## config.mk

```make
export PLATFORM = ihp-sg13g2
export DESIGN_NAME = vga_timing_gen
export DESIGN_NICKNAME = d
export VERILOG_FILES = /design/src/rtl/vga_timing_pkg.sv /design/src/rtl/sync_delay.sv /design/src/rtl/vga_timing_gen.sv
export SDC_FILE = /design/constraint.sdc
export NUM_CORES = 1
export LEC_CHECK = 0
export ABC_AREA = 1
export BUFFER_PORTS_ARGS = -buffer_cell sg13g2_buf_2
export CAP_MARGIN = 5
export CORE_MARGIN = 20
export CORE_UTILIZATION = 45
export DETAILED_ROUTE_END_ITERATION = 10
export HOLD_SLACK_MARGIN = 0.1
export PLACE_DENSITY = 0.78
export SYNTH_ARGS = -nofsm -noshare
export SYNTH_HDL_FRONTEND = slang
export SYNTH_SLANG_ARGS = --single-unit
```

## constraint.sdc

```tcl
create_clock -name vga_clk -period 1.1 [get_ports vga_clk]
set_clock_uncertainty 0.1 [all_clocks]
set_input_delay 0.055 -clock vga_clk [delete_from_list [all_inputs] [get_ports vga_clk]]
set_output_delay 0.055 -clock vga_clk [all_outputs]
set_load 0.02 [all_outputs]
```

## src/rtl/vga_timing_pkg.sv

```systemverilog
// Default 640x480@60 timing constants and the shared coordinate type for the VGA path.
package vga_timing_pkg;

  localparam int H_VISIBLE_D = 640;
  localparam int H_FRONT_D   = 16;
  localparam int H_SYNC_D    = 96;
  localparam int H_BACK_D    = 48;
  localparam int V_VISIBLE_D = 480;
  localparam int V_FRONT_D   = 10;
  localparam int V_SYNC_D    = 2;
  localparam int V_BACK_D    = 33;

  localparam int H_TOTAL_D = H_VISIBLE_D + H_FRONT_D + H_SYNC_D + H_BACK_D;
  localparam int V_TOTAL_D = V_VISIBLE_D + V_FRONT_D + V_SYNC_D + V_BACK_D;

  // Sync regions are half-open: [START, END).
  localparam int HS_START_D = H_VISIBLE_D + H_FRONT_D;
  localparam int HS_END_D   = HS_START_D + H_SYNC_D;
  localparam int VS_START_D = V_VISIBLE_D + V_FRONT_D;
  localparam int VS_END_D   = VS_START_D + V_SYNC_D;

  typedef logic [9:0] coord_t;

  function automatic coord_t to_coord(input int v);
    return coord_t'(v);
  endfunction

endpackage

```

## src/rtl/sync_delay.sv

```systemverilog
// N-stage shift register with a per-bit reset value, used to align sync/blank with mapper RGB.
// Only compiled when VGA_SYNC_ALIGN_EN is defined, since nothing else instantiates it.
`ifdef VGA_SYNC_ALIGN_EN
module sync_delay #(
  parameter int           N       = 2,
  parameter int           W       = 1,
  parameter logic [W-1:0] RST_VAL = '0
) (
  input  logic         clk,
  input  logic         rst_n,
  input  logic [W-1:0] d,
  output logic [W-1:0] q
);

  logic [W-1:0] r_stage [N];

  always_ff @(posedge clk or negedge rst_n) begin
    if (!rst_n) begin
      for (int i = 0; i < N; i++) r_stage[i] <= RST_VAL;
    end else begin
      r_stage[0] <= d;
      for (int i = 1; i < N; i++) r_stage[i] <= r_stage[i-1];
    end
  end

  assign q = r_stage[N-1];

endmodule
`endif

```

## src/rtl/vga_timing_gen.sv

```systemverilog
// Free-running VGA scan/sync generator on the pixel clock; all outputs registered.
// Macro VGA_SYNC_ALIGN_EN delays hs/vs/blank by two cycles to match mapper RGB latency.
module vga_timing_gen
  import vga_timing_pkg::*;
#(
  parameter int H_VISIBLE   = H_VISIBLE_D,
  parameter int H_FRONT     = H_FRONT_D,
  parameter int H_SYNC      = H_SYNC_D,
  parameter int H_BACK      = H_BACK_D,
  parameter int V_VISIBLE   = V_VISIBLE_D,
  parameter int V_FRONT     = V_FRONT_D,
  parameter int V_SYNC      = V_SYNC_D,
  parameter int V_BACK      = V_BACK_D,
  parameter int FRAME_CNT_W = 8
) (
  input  logic                   vga_clk,
  input  logic                   reset_n,
  output coord_t                 DrawX,
  output coord_t                 DrawY,
  output logic                   hs,
  output logic                   vs,
  output logic                   blank,
  output logic                   frame_start,
  output logic [FRAME_CNT_W-1:0] frame_count
);

  localparam int     H_TOTAL  = H_VISIBLE + H_FRONT + H_SYNC + H_BACK;
  localparam int     V_TOTAL  = V_VISIBLE + V_FRONT + V_SYNC + V_BACK;
  localparam coord_t H_LAST   = to_coord(H_TOTAL - 1);
  localparam coord_t V_LAST   = to_coord(V_TOTAL - 1);
  localparam coord_t H_VIS    = to_coord(H_VISIBLE);
  localparam coord_t V_VIS    = to_coord(V_VISIBLE);
  localparam coord_t HS_START = to_coord(H_VISIBLE + H_FRONT);
  localparam coord_t HS_END   = to_coord(H_VISIBLE + H_FRONT + H_SYNC);
  localparam coord_t VS_START = to_coord(V_VISIBLE + V_FRONT);
  localparam coord_t VS_END   = to_coord(V_VISIBLE + V_FRONT + V_SYNC);

  coord_t                 r_hc;
  coord_t                 r_vc;
  logic                   r_hs;
  logic                   r_vs;
  logic                   r_blank;
  logic                   r_frame_start;
  logic [FRAME_CNT_W-1:0] r_frame_count;

  coord_t w_hc_nxt;
  coord_t w_vc_nxt;
  logic   w_h_wrap;
  logic   w_frame_wrap;
  logic   w_hs_nxt;
  logic   w_vs_nxt;
  logic   w_blank_nxt;

  // Decode from next-state counters so the registered flags line up with DrawX/DrawY.
  always_comb begin
    w_h_wrap     = (r_hc == H_LAST);
    w_frame_wrap = w_h_wrap && (r_vc == V_LAST);
    w_hc_nxt     = w_h_wrap ? '0 : r_hc + 10'd1;
    w_vc_nxt     = r_vc;
    if (w_h_wrap) w_vc_nxt = (r_vc == V_LAST) ? '0 : r_vc + 10'd1;
    w_hs_nxt     = !((w_hc_nxt >= HS_START) && (w_hc_nxt < HS_END));
    w_vs_nxt     = !((w_vc_nxt >= VS_START) && (w_vc_nxt < VS_END));
    w_blank_nxt  = (w_hc_nxt < H_VIS) && (w_vc_nxt < V_VIS);
  end

  always_ff @(posedge vga_clk or negedge reset_n) begin
    if (!reset_n) begin
      r_hc          <= '0;
      r_vc          <= '0;
      r_hs          <= 1'b1;
      r_vs          <= 1'b1;
      r_blank       <= 1'b0;
      r_frame_start <= 1'b0;
      r_frame_count <= '0;
    end else begin
      r_hc          <= w_hc_nxt;
      r_vc          <= w_vc_nxt;
      r_hs          <= w_hs_nxt;
      r_vs          <= w_vs_nxt;
      r_blank       <= w_blank_nxt;
      r_frame_start <= w_frame_wrap;
      if (w_frame_wrap) r_frame_count <= r_frame_count + FRAME_CNT_W'(1);
    end
  end

  assign DrawX       = r_hc;
  assign DrawY       = r_vc;
  assign frame_start = r_frame_start;
  assign frame_count = r_frame_count;

`ifdef VGA_SYNC_ALIGN_EN
  logic [2:0] w_sync_dly;

  sync_delay #(
    .N       (2),
    .W       (3),
    .RST_VAL (3'b110)
  ) u_sync_delay (
    .clk   (vga_clk),
    .rst_n (reset_n),
    .d     ({r_hs, r_vs, r_blank}),
    .q     (w_sync_dly)
  );

  assign {hs, vs, blank} = w_sync_dly;
`else
  assign hs    = r_hs;
  assign vs    = r_vs;
  assign blank = r_blank;
`endif

endmodule

```

## ihp-sg13g2_excerpts/config.mk

```make
# Some lines of ihp-sg13g2/config.mk
# A value set with ?= is a default, which the design's own settings replace.
export DONT_USE_CELLS += \
sg13g2_lgcp_1 \
sg13g2_sighold \
sg13g2_slgcp_1 \
sg13g2_dfrbp_2
export IO_PLACER_V ?= Metal2
export IO_PLACER_H ?= Metal3
export MIN_ROUTING_LAYER    ?= Metal2
export MAX_ROUTING_LAYER    ?= Metal5
```

## ihp-sg13g2_excerpts/tech.lef

```lef
# Some lines of ihp-sg13g2/lef/sg13g2_tech.lef
LAYER Metal2
  TYPE ROUTING ;
  DIRECTION VERTICAL ;
  PITCH 0.48 ;
  WIDTH 0.20 ;
END Metal2
LAYER Metal3
  TYPE ROUTING ;
  DIRECTION HORIZONTAL ;
  PITCH 0.42 ;
  WIDTH 0.20 ;
END Metal3
LAYER Metal4
  TYPE ROUTING ;
  DIRECTION VERTICAL ;
  PITCH 0.48 ;
  WIDTH 0.20 ;
END Metal4
LAYER Metal5
  TYPE ROUTING ;
  DIRECTION HORIZONTAL ;
  PITCH 0.42 ;
  WIDTH 0.20 ;
END Metal5
# Some lines of ihp-sg13g2/lef/sg13g2_stdcell.lef
SITE CoreSite
  CLASS CORE ;
  SIZE 0.48 BY 3.78 ;
END CoreSite
```

## ihp-sg13g2_excerpts/setRC.tcl

```tcl
# Some lines of ihp-sg13g2/setRC.tcl
# kohm/um and pF/um, for estimates until the routed wires are extracted.
set_layer_rc -layer Metal2 -resistance 2.53519E-03 -capacitance 1.69121E-04
set_layer_rc -layer Metal3 -resistance 1.54329E-03 -capacitance 1.82832E-04
set_layer_rc -layer Metal4 -resistance 6.31424E-04 -capacitance 1.66454E-04
set_layer_rc -layer Metal5 -resistance 6.84051E-04 -capacitance 8.57431E-05
set_wire_rc -signal -resistance 2.07259E-03 -capacitance 1.73072E-04
set_wire_rc -clock -resistance 2.48603E-03 -capacitance 1.44812E-04
```

## ihp-sg13g2_excerpts/cells.lib

```liberty
/* Excerpt of the cell library that the flow read, with its values unchanged. Cells: for some kinds
   of gate, the type with the most instances after synthesis. Some cells of the worst setup path
   after layout are included. Some of that path's arcs have their delay table, with only the index
   points near the path's slews and loads. The other tables are samples, cut to their first index
   points. Other cells, attributes and tables are omitted. */
/* ihp-sg13g2/lib/sg13g2_stdcell_typ_1p20V_25C.lib */
library (sg13g2_stdcell_typ_1p20V_25C) {
  delay_model : table_lookup;
  capacitive_load_unit (1,pf);
  leakage_power_unit : "1pW";
  time_unit : "1ns";
  voltage_unit : "1V";
  nom_temperature : 25;
  nom_voltage : 1.2;
  operating_conditions (sg13g2_stdcell_typ_1p20V_25C) {
    process : 1;
    temperature : 25;
    voltage : 1.2;
  }
  power_lut_template (POWER_7x7ds1) {
    variable_1 : input_transition_time;
    variable_2 : total_output_net_capacitance;
  }
  lu_table_template (TIMING_DELAY_7x7ds1) {
    variable_1 : input_net_transition;
    variable_2 : total_output_net_capacitance;
  }
  power_lut_template (passive_POWER_7x1ds1) {
    variable_1 : input_transition_time;
  }
  cell (sg13g2_buf_2) {
    area : 9.072;
    pin (X) {
      direction : "output";
      function : "A";
      timing () {
        related_pin : "A";
        timing_sense : positive_unate;
        timing_type : combinational;
        cell_fall (TIMING_DELAY_7x7ds1) {
          index_1 ("0.0966, 0.174, 0.3294");
          index_2 ("0.001, 0.0468, 0.078");
          values ( \
            "0.0973287, 0.160149, 0.195372", \
            "0.121182, 0.185907, 0.221283", \
            "0.154834, 0.224317, 0.259635" \
          );
        }
      }
    }
    pin (A) {
      direction : "input";
      capacitance : 0.00261926;
    }
  }
  cell (sg13g2_dfrbpq_1) {
    area : 48.9888;
    cell_leakage_power : 510.516;
    pin (Q) {
      direction : "output";
      function : "IQ";
    }
    pin (CLK) {
      direction : "input";
      capacitance : 0.00276968;
      internal_power () {
        rise_power (passive_POWER_7x1ds1) {
          index_1 ("0.0186, 0.0966");
          values ( \
            "0.0110468, 0.0106605" \
          );
        }
      }
    }
    pin (D) {
      direction : "input";
      capacitance : 0.00141962;
    }
    pin (RESET_B) {
      direction : "input";
      capacitance : 0.00508666;
    }
    ff (IQ,IQN) {
      clear : "RESET_B'";
      clocked_on : "CLK";
      next_state : "D";
    }
  }
  cell (sg13g2_dfrbpq_2) {
    area : 50.8032;
    pin (Q) {
      direction : "output";
      function : "IQ";
      timing () {
        related_pin : "CLK";
        timing_sense : non_unate;
        timing_type : rising_edge;
        cell_rise (TIMING_DELAY_7x7ds1) {
          index_1 ("0.0186, 0.0966");
          index_2 ("0.001, 0.0468");
          values ( \
            "0.167479, 0.239245", \
            "0.205028, 0.276785" \
          );
        }
      }
    }
    pin (CLK) {
      direction : "input";
      capacitance : 0.00277906;
    }
    pin (D) {
      direction : "input";
      capacitance : 0.00142328;
    }
    pin (RESET_B) {
      direction : "input";
      capacitance : 0.00513072;
    }
    ff (IQ,IQN) {
      clear : "RESET_B'";
      clocked_on : "CLK";
      next_state : "D";
    }
  }
  cell (sg13g2_inv_1) {
    area : 5.4432;
    cell_leakage_power : 63.0032;
    pin (Y) {
      direction : "output";
      function : "!(A)";
    }
    pin (A) {
      direction : "input";
      capacitance : 0.00286745;
    }
  }
  cell (sg13g2_inv_2) {
    area : 7.2576;
    pin (Y) {
      direction : "output";
      function : "!(A)";
      timing () {
        related_pin : "A";
        timing_sense : negative_unate;
        timing_type : combinational;
        cell_fall (TIMING_DELAY_7x7ds1) {
          index_1 ("0.0186, 0.0966, 0.174");
          index_2 ("0.001, 0.0468, 0.078");
          values ( \
            "0.0173028, 0.0716669, 0.106156", \
            "0.0342181, 0.117249, 0.15504", \
            "0.0429622, 0.15119, 0.195612" \
          );
        }
      }
    }
    pin (A) {
      direction : "input";
      capacitance : 0.00567488;
    }
  }
  cell (sg13g2_nand2_1) {
    area : 7.2576;
    cell_leakage_power : 81.2456;
    pin (Y) {
      direction : "output";
      function : "!(A*B)";
      internal_power () {
        related_pin : "B";
        rise_power (POWER_7x7ds1) {
          index_1 ("0.0186, 0.0966, 0.174");
          index_2 ("0.001, 0.0234, 0.039");
          values ( \
            "0.00191815, 0.00206323, 0.00203896", \
            "0.00176814, 0.00192937, 0.00193448", \
            "0.00188254, 0.00186873, 0.00190522" \
          );
        }
      }
    }
    pin (A) {
      direction : "input";
      capacitance : 0.00288593;
    }
    pin (B) {
      direction : "input";
      capacitance : 0.00297812;
    }
  }
  cell (sg13g2_nand3_1) {
    area : 9.072;
    pin (Y) {
      direction : "output";
      function : "!(A*B*C)";
      timing () {
        related_pin : "B";
        timing_sense : negative_unate;
        timing_type : combinational;
        cell_fall (TIMING_DELAY_7x7ds1) {
          index_1 ("0.0186, 0.0966");
          index_2 ("0.001, 0.0234");
          values ( \
            "0.0533148, 0.188643", \
            "0.0793009, 0.223065" \
          );
        }
      }
    }
    pin (A) {
      direction : "input";
      capacitance : 0.00287977;
    }
    pin (B) {
      direction : "input";
      capacitance : 0.00300949;
    }
    pin (C) {
      direction : "input";
      capacitance : 0.00297917;
    }
  }
  cell (sg13g2_nor2_1) {
    area : 7.2576;
    cell_leakage_power : 82.9235;
    pin (Y) {
      direction : "output";
      function : "!(A+B)";
    }
    pin (A) {
      direction : "input";
      capacitance : 0.00304068;
    }
    pin (B) {
      direction : "input";
      capacitance : 0.00291906;
    }
  }
  cell (sg13g2_nor3_2) {
    area : 16.3296;
    pin (Y) {
      direction : "output";
      function : "!(A+B+C)";
      timing () {
        related_pin : "A";
        timing_sense : negative_unate;
        timing_type : combinational;
        cell_fall (TIMING_DELAY_7x7ds1) {
          index_1 ("0.0186, 0.0966, 0.174");
          index_2 ("0.001, 0.0468");
          values ( \
            "0.0262725, 0.0810748", \
            "0.0566135, 0.128272", \
            "0.0743555, 0.164919" \
          );
        }
      }
    }
    pin (A) {
      direction : "input";
      capacitance : 0.00575969;
    }
    pin (B) {
      direction : "input";
      capacitance : 0.0057518;
    }
    pin (C) {
      direction : "input";
      capacitance : 0.00557185;
    }
  }
}
```

### After elaboration in Yosys (flattened, before gate mapping)

Index checks and enable logic that the tools add are counted.

| storage, ports and cells | value |
|---|---|
| input port bits | 2 |
| logic and storage cells | 27 |
| output and inout port bits | 32 |
| register bits after elaboration | 32 |

| operators by class | value |
|---|---|
| eq/ne operators | 2 |
| mux-type cells | 3 |
| add/subtract/negate cells | 3 |
| $lt $le $gt $ge | 6 |
| reductions and logical operators | 6 |

Operator list:

| kind | count |
|---|---|
| $mux W10 | 3 |
| $add A10 B1 Y10 const B | 2 |
| $eq A10 B10 Y1 const B | 2 |
| $lt A10 B10 Y1 const B | 2 |
| $lt A10 B9 Y1 const B | 2 |
| $ge A10 B10 Y1 const B | 1 |
| $ge A10 B9 Y1 const B | 1 |
| $add A8 B1 Y8 const B | 1 |
| $logic_and A1 B1 Y1 | 4 |
| $logic_not A1 Y1 | 2 |

### Longest topological paths before layout

| depth | value |
|---|---|
| depth in word-level cells | 6 |
| depth in mapped cells | 11 |
| mapped depth without buffers | 11 |

### Worst setup path after synthesis

OpenSTA, ideal clock, no wires.

| path | value |
|---|---|
| kind | reg-to-reg |
| from | register r_hc[0], in the netlist DrawX[0] |
| to | register r_blank, in the netlist blank |
| buffers on the path | 0 |
| slack | -0.252 ns |
| required time | 0.881 ns |
| stages on the path, launching flop included | 9 |
| setup time | 0.119 ns |
| clock period less this slack | 1.352 ns |
| arrival time | 1.133 ns |
| cell sequence | dfrbpq_1 > nand3_1 > nor3_2 > nand4_1 > nor3_2 > nand2_1 > nand2_1 > nor2b_2 > nor2_1 |

| on the way | value |
|---|---|
| cells in the longest elaborated chain, start to end | 4 |
| elaborated cells on any way between the ends | 7 |
| those cells by class | add/sub (1); order compare (2); eq/ne (1); mux (2); reduce/logical (1) |

RTL lines:

| what | line | RTL |
|---|---|---|
| start, declared | vga_timing_gen.sv:38 | `coord_t r_hc;` |
| start signal, assigned | vga_timing_gen.sv:76 | `r_hc <= w_hc_nxt;` |
| $eq A10 B10 Y1 | vga_timing_gen.sv:56 | `w_h_wrap = (r_hc == H_LAST);` |
| $mux W10 | vga_timing_gen.sv:60 | `if (w_h_wrap) w_vc_nxt = (r_vc == V_LAST) ? '0 : r_vc + 10'd1;` |
| named net w_vc_nxt[9] | vga_timing_gen.sv:47 | `coord_t w_vc_nxt;` |
| $lt A10 B9 Y1 | vga_timing_gen.sv:63 | `w_blank_nxt = (w_hc_nxt < H_VIS) && (w_vc_nxt < V_VIS);` |
| $logic_and A1 B1 Y1 | vga_timing_gen.sv:63 |  |
| named net w_blank_nxt | vga_timing_gen.sv:52 | `logic w_blank_nxt;` |
| end signal, assigned | vga_timing_gen.sv:80 | `r_blank <= w_blank_nxt;` |
| end, declared | vga_timing_gen.sv:42 | `logic r_blank;` |

The timed path passes the listed nets, and every way through them passes these cells.
A chain may end at the register's enable or synchronous reset.

### Worst setup path after layout

| path | value |
|---|---|
| from | register r_hc[2], in the netlist DrawX[2] |
| to | register r_blank, in the netlist blank |

| on the way | value |
|---|---|
| cells in the longest elaborated chain, start to end | 4 |
| elaborated cells on any way between the ends | 7 |
| those cells by class | add/sub (1); order compare (2); eq/ne (1); mux (2); reduce/logical (1) |

RTL lines:

| what | line | RTL |
|---|---|---|
| $add A10 B1 Y10 / $eq A10 B10 Y1 (equally long branches) | vga_timing_gen.sv:58, vga_timing_gen.sv:56 |  |
| $mux W10 (*) | vga_timing_gen.sv:58 | `w_hc_nxt = w_h_wrap ? '0 : r_hc + 10'd1;` |
| named net w_hc_nxt[8] | vga_timing_gen.sv:46 | `coord_t w_hc_nxt;` |
| $lt A10 B10 Y1 (*) | vga_timing_gen.sv:63 |  |
| $logic_and A1 B1 Y1 (*) | vga_timing_gen.sv:63 |  |
| named net w_blank_nxt | vga_timing_gen.sv:52 |  |

The timed path passes the listed nets; every way through them passes the cells marked *.

### Use of the excerpt's cells after synthesis

Cells by type:

| library cell | count | total area (sq um) |
|---|---|---|
| dfrbpq_1 | 32 | 1567.6 |
| nand2_1 | 29 | 210.5 |
| inv_1 | 27 | 147.0 |
| nor2_1 | 18 | 130.6 |
| nand3_1 | 14 | 127.0 |
| nor3_2 | 2 | 32.7 |
| other types (16) | 50 | 555.2 |
| all cells | 172 | 2770.6 |

### Cell delays on the worst setup path of the routed design

With extracted wires. A load is pins plus wire; the timer also models wire resistance, so a delay can differ from the table's value at that load.

| launch | value |
|---|---|
| kind | reg-to-reg |
| clock arrival at the launching flip-flop | 0.2144 ns |

Arcs:

| library cell | arc | transitions | wire delay to the input (ns) | input slew (ns) | fanout | output load (pF) | arc delay (ns) | arrival at the output (ns) |
|---|---|---|---|---|---|---|---|---|
| dfrbpq_2 | CLK to Q | rise to rise | 0.0000 | 0.0370 | 3 | 0.0134 | 0.1957 | 0.4101 |
| nand3_1 | B to Y | rise to fall | 0.0002 | 0.0406 | 2 | 0.0112 | 0.1235 | 0.5338 |
| buf_2 | A to X | fall to fall | 0.0001 | 0.1143 | 2 | 0.0123 | 0.1183 | 0.6523 |
| nor2_2 | B to Y | fall to rise | 0.0002 | 0.0339 | 2 | 0.0090 | 0.0603 | 0.7127 |
| nand3_1 | A to Y | rise to fall | 0.0001 | 0.0558 | 2 | 0.0138 | 0.1372 | 0.8500 |
| nor2_2 | B to Y | fall to rise | 0.0003 | 0.1362 | 3 | 0.0141 | 0.1101 | 0.9603 |
| inv_2 | A to Y | rise to fall | 0.0002 | 0.0914 | 1 | 0.0080 | 0.0454 | 1.0059 |
| nor2_2 | A to Y | fall to rise | 0.0001 | 0.0298 | 2 | 0.0146 | 0.0838 | 1.0898 |
| nor3_2 | A to Y | rise to fall | 0.0001 | 0.0770 | 2 | 0.0086 | 0.0601 | 1.1501 |
| nand2_1 | A to Y | fall to rise | 0.0001 | 0.0391 | 1 | 0.0062 | 0.0443 | 1.1944 |
| nand3_1 | C to Y | rise to fall | 0.0001 | 0.0456 | 1 | 0.0070 | 0.1028 | 1.2973 |
| nor2_2 | B to Y | fall to rise | 0.0001 | 0.0809 | 1 | 0.0073 | 0.0697 | 1.3670 |

| at the end point | value |
|---|---|
| arrival time | 1.3671 ns |
| required time | 1.0922 ns |
| slack | -0.2750 ns |

==> results.txt <==
----------------------------------------------------
[Power]
  Overall power consumption ... 2.22 mW
  Fraction of power spent switching nets ... 13.3%
  Clock network fraction of design power ... 29.2%
  Sequential group share of total power ... 69.8%
  Peak supply drop ... 12900 uV
  Internal power ... 1.93 mW
  Switching power total ... 0.296 mW
  Power share of the combinational group ... 0.9%
  Power density over the cells ... 539 nW/um^2
  Standby leakage power ... 137 nW

[Clock network]
  Root cell of the clock tree ... sg13g2_buf_4
  Clock tree from TritonCTS ... done
  Count of H-tree levels built during CTS ... 3
  Clock buffers created by TritonCTS ... 9
  Insertion delay to the later sink of the worst-skew pair ... 0.22 ns
  Number of sinks driven by the clock tree ... 32
  Post-CTS clock slew at the launch and capture registers of the worst setup and hold paths ... 0.04 ns
  Maximum clock insertion buffer count ... 2

[Synth]
  Synth Area per Inst ... 16.1 sq um
  Cells taking the most area after synthesis ... sg13g2_dfrbpq_1, sg13g2_nand2_1, sg13g2_inv_1
  Most common flop cell mapped by yosys ... sg13g2_dfrbpq_1
  Share of synthesized area occupied by flip-flops and latches ... 56.6%
  Count of yosys warnings during synthesis ... 1
  Post-synthesis instance area ... 2770 sq um
  Top cell type's share of synthesized area ... 56.6%
  Count of unique library cells instantiated by Yosys ... 22
  Register bit total from synthesis ... 32
  Post-synthesis instance total ... 172
  Library cell with the highest instance count after synthesis ... sg13g2_dfrbpq_1
  Post-synth net total ... 174
  Synth area leader ... sg13g2_dfrbpq_1
  Post-synth top cells ... sg13g2_dfrbpq_1, sg13g2_nand2_1, sg13g2_inv_1

[STA]
  RSZ-0062 raised after global routing ... yes
  Fin. max-slew vios ... 0
  Final setup margin ... -0.275 ns
  Tightest hold margin ... 0.176 ns
  Top achievable clock speed ... 0.727 GHz
  Final clock period utilization by the worst path ... 125%
  Number of max-fanout violations in the final report ... 0
  Worst relative slew slack ... 90.2%
  Worst Tran Pin Value ... 0.245 ns
  Final number of hold-violating endpoints ... 0
  Setup Viol. Count Final ... 25
  Minimum period implied by the final worst setup slack ... 1.37 ns

[Floorplanning]
  Chip Height ... 118 microns
  Width of the die ... 118 microns
  FP Rows ... 20
  # Taps ... 0
  Number of I/O pins ... 34
  Effective utilization at floorplan ... 46.8%
  Core Region ... 5910 sq um
  Die area ... 14000 sq um

[Critical path]
  CP startpoint kind ... register
  Type of element capturing the critical path ... register
  WP data arrival ... 1.37 ns
  R2R depth ... 11
  Required arrival time at the worst endpoint ... 1.09 ns
  Path type of the worst setup path ... register to register
  Crit Path Max Fanout ... 3

[Routing]
  Drt pass-1 iters ... 4
  Remaining antenna violation count after routing ... 0
  Wire length after detailed routing ... 5790 microns
  Initial DRC count ... 60
  Number of vias in the routed layout ... 1523
  Drt via density ... 4.83
  DRC violation count after routing ... 0
  Average detailed-routed wire length per instance ... 18.4 microns

[Global route]
  First-pass GRT wire length ... 9480 microns
  Initial antenna violation count ... 0
  Via count of the first global-routing pass ... 1640
  Pin count of the biggest net entering global routing ... 9
  Overall track demand over capacity in global routing ... 6.06%
  GRT overflow ... 0

[Final layout]
  Synth-to-Final Area Change ... 49.1%
  Finished layout cell area ... 4130 sq um
  Diode insertion count for antenna repair ... 0
  Number of nets in the finished design ... 312
  Share of final-layout standard cells stronger than drive strength 1 ... 32.4%
  Count of placed standard cells in the final layout, fillers left out ... 315

[Status]
  Violations in the final reports ... setup timing
  Status ... complete, but fails checks

[Run]
  Max-capacitance violation count ... 0

[Placement]
  Half-perimeter wire length of the detailed placement result ... 4440 microns
  Final weighted congestion in routability-driven placement ... 0.498
  Cell count after placement ... 277
  Port Buffers ... 33
  Area post-placement ... 3630 sq um

[Min path]
  Worst Hold Depth ... 1
  Min-delay worst type ... register to register

----------------------------------------------------
[registers in the layout, indices dropped and copies added, names as in the netlist]
register and flops:
blank 1, DrawY 10, DrawX 10, frame_count 8, vs 1, hs 1
frame_start 1
[through the flow]
stage	setup WS, ns	TNS (ns)	utilization (%)
6_report	-0.275	-3.75	69.8
5_1_grt	-0.384	-5.98	69.8
4_1_cts	-0.227	-2.82	67.9
3_5_place_dp	-0.274	-3.35	61.4
3_3_place_gp	-0.262	-2.86	61.4
2_1_floorplan	-0.195	-1.55	-
[logic make-up (layout without fill, tap and decap cells)]
logic type,Yosys count,after routing,synth area share (%)
xor gates and xnor gates,12,12,6.29
buffers and inverters,27,170,5.30
AOI/OAI and AO/OA,9,9,3.01
and+or+nand+nor,92,92,28.8
DFF,32,32,56.6
[placed cells by master, fill, tap and decap left out, types with 9 or more instances in the layout]
master,Yosys,routed
sg13g2_nor2_1,18,10
sg13g2_nand3_1,14,14
sg13g2_nor2_2,4,12
sg13g2_nand2_1,29,19
sg13g2_buf_4,0,9
sg13g2_buf_1,0,87
sg13g2_inv_1,27,23
sg13g2_nand2_2,1,11
sg13g2_buf_2,0,44
sg13g2_dfrbpq_1,32,26
[worst paths after layout]
kind | from | endpoint | slack [ns]
hold reg to reg | frame_count[7] | frame_count[7] | 0.18
hold / removal | frame_count[7] | frame_count[7] | 0.18
setup / recovery | DrawX[2] | blank | -0.27
min in group asynchronous | reset_n | DrawY[8] | 0.32
setup reg to reg | DrawX[2] | blank | -0.27
max in group asynchronous | reset_n | DrawX[3] | 0.26
[critical path, stage by stage, from the launching register on]
cell and delay, ns:
sg13g2_dfrbpq_2 0.20, sg13g2_nand3_1 0.12, sg13g2_buf_2 0.12, sg13g2_nor2_2 0.06, sg13g2_nand3_1 0.14, sg13g2_nor2_2 0.11
sg13g2_inv_2 0.05, sg13g2_nor2_2 0.08, sg13g2_nor3_2 0.06, sg13g2_nand2_1 0.04, sg13g2_nand3_1 0.10, sg13g2_nor2_2 0.07
[timing repair]
item                                    CTS  global route
hold buffers                              1             0
pin swaps                                13            26
endpoints found under the setup margin   24            26
setup buffers                            15            12
endpoints found under the hold margin     3             0
gates cloned                              0             0
resized for setup                        21            19
[final cells by class]
| class | count | area (sq um) |
|---|---|---|
| sequential | 32 | 1580 |
| timing repair buffer | 127 | 1040 |
| clock buffer | 16 | 181 |
| fill | 289 | 1780 |
| inverter | 27 | 154 |
| multi-input combinational | 113 | 1170 |
[metal layers]
metal | routed length [microns] | GRT usage [%] | vias up | part of all wire [%]
Metal5 | 0 | 0 | - | 0
Metal3 | 2620 | 9.70 | 28 | 45
Metal2 | 3020 | 15.1 | 646 | 52
Metal1 | - | - | 849 | -
Metal4 | 156 | 0.171 | 0 | 2.7
[power groups by stage]
stage | registers (mW) | logic, mW | clock network, mW
after floorplan | 1.57 | 0.0000149 | 0
after global placement | 1.57 | 0.0188 | 0
after detailed placement | 1.57 | 0.0194 | 0
after CTS | 1.55 | 0.0215 | 0.664
after global routing | 1.55 | 0.0239 | 0.714
final | 1.55 | 0.0205 | 0.651
No activity file was read; power rests on OpenSTA's default activity.
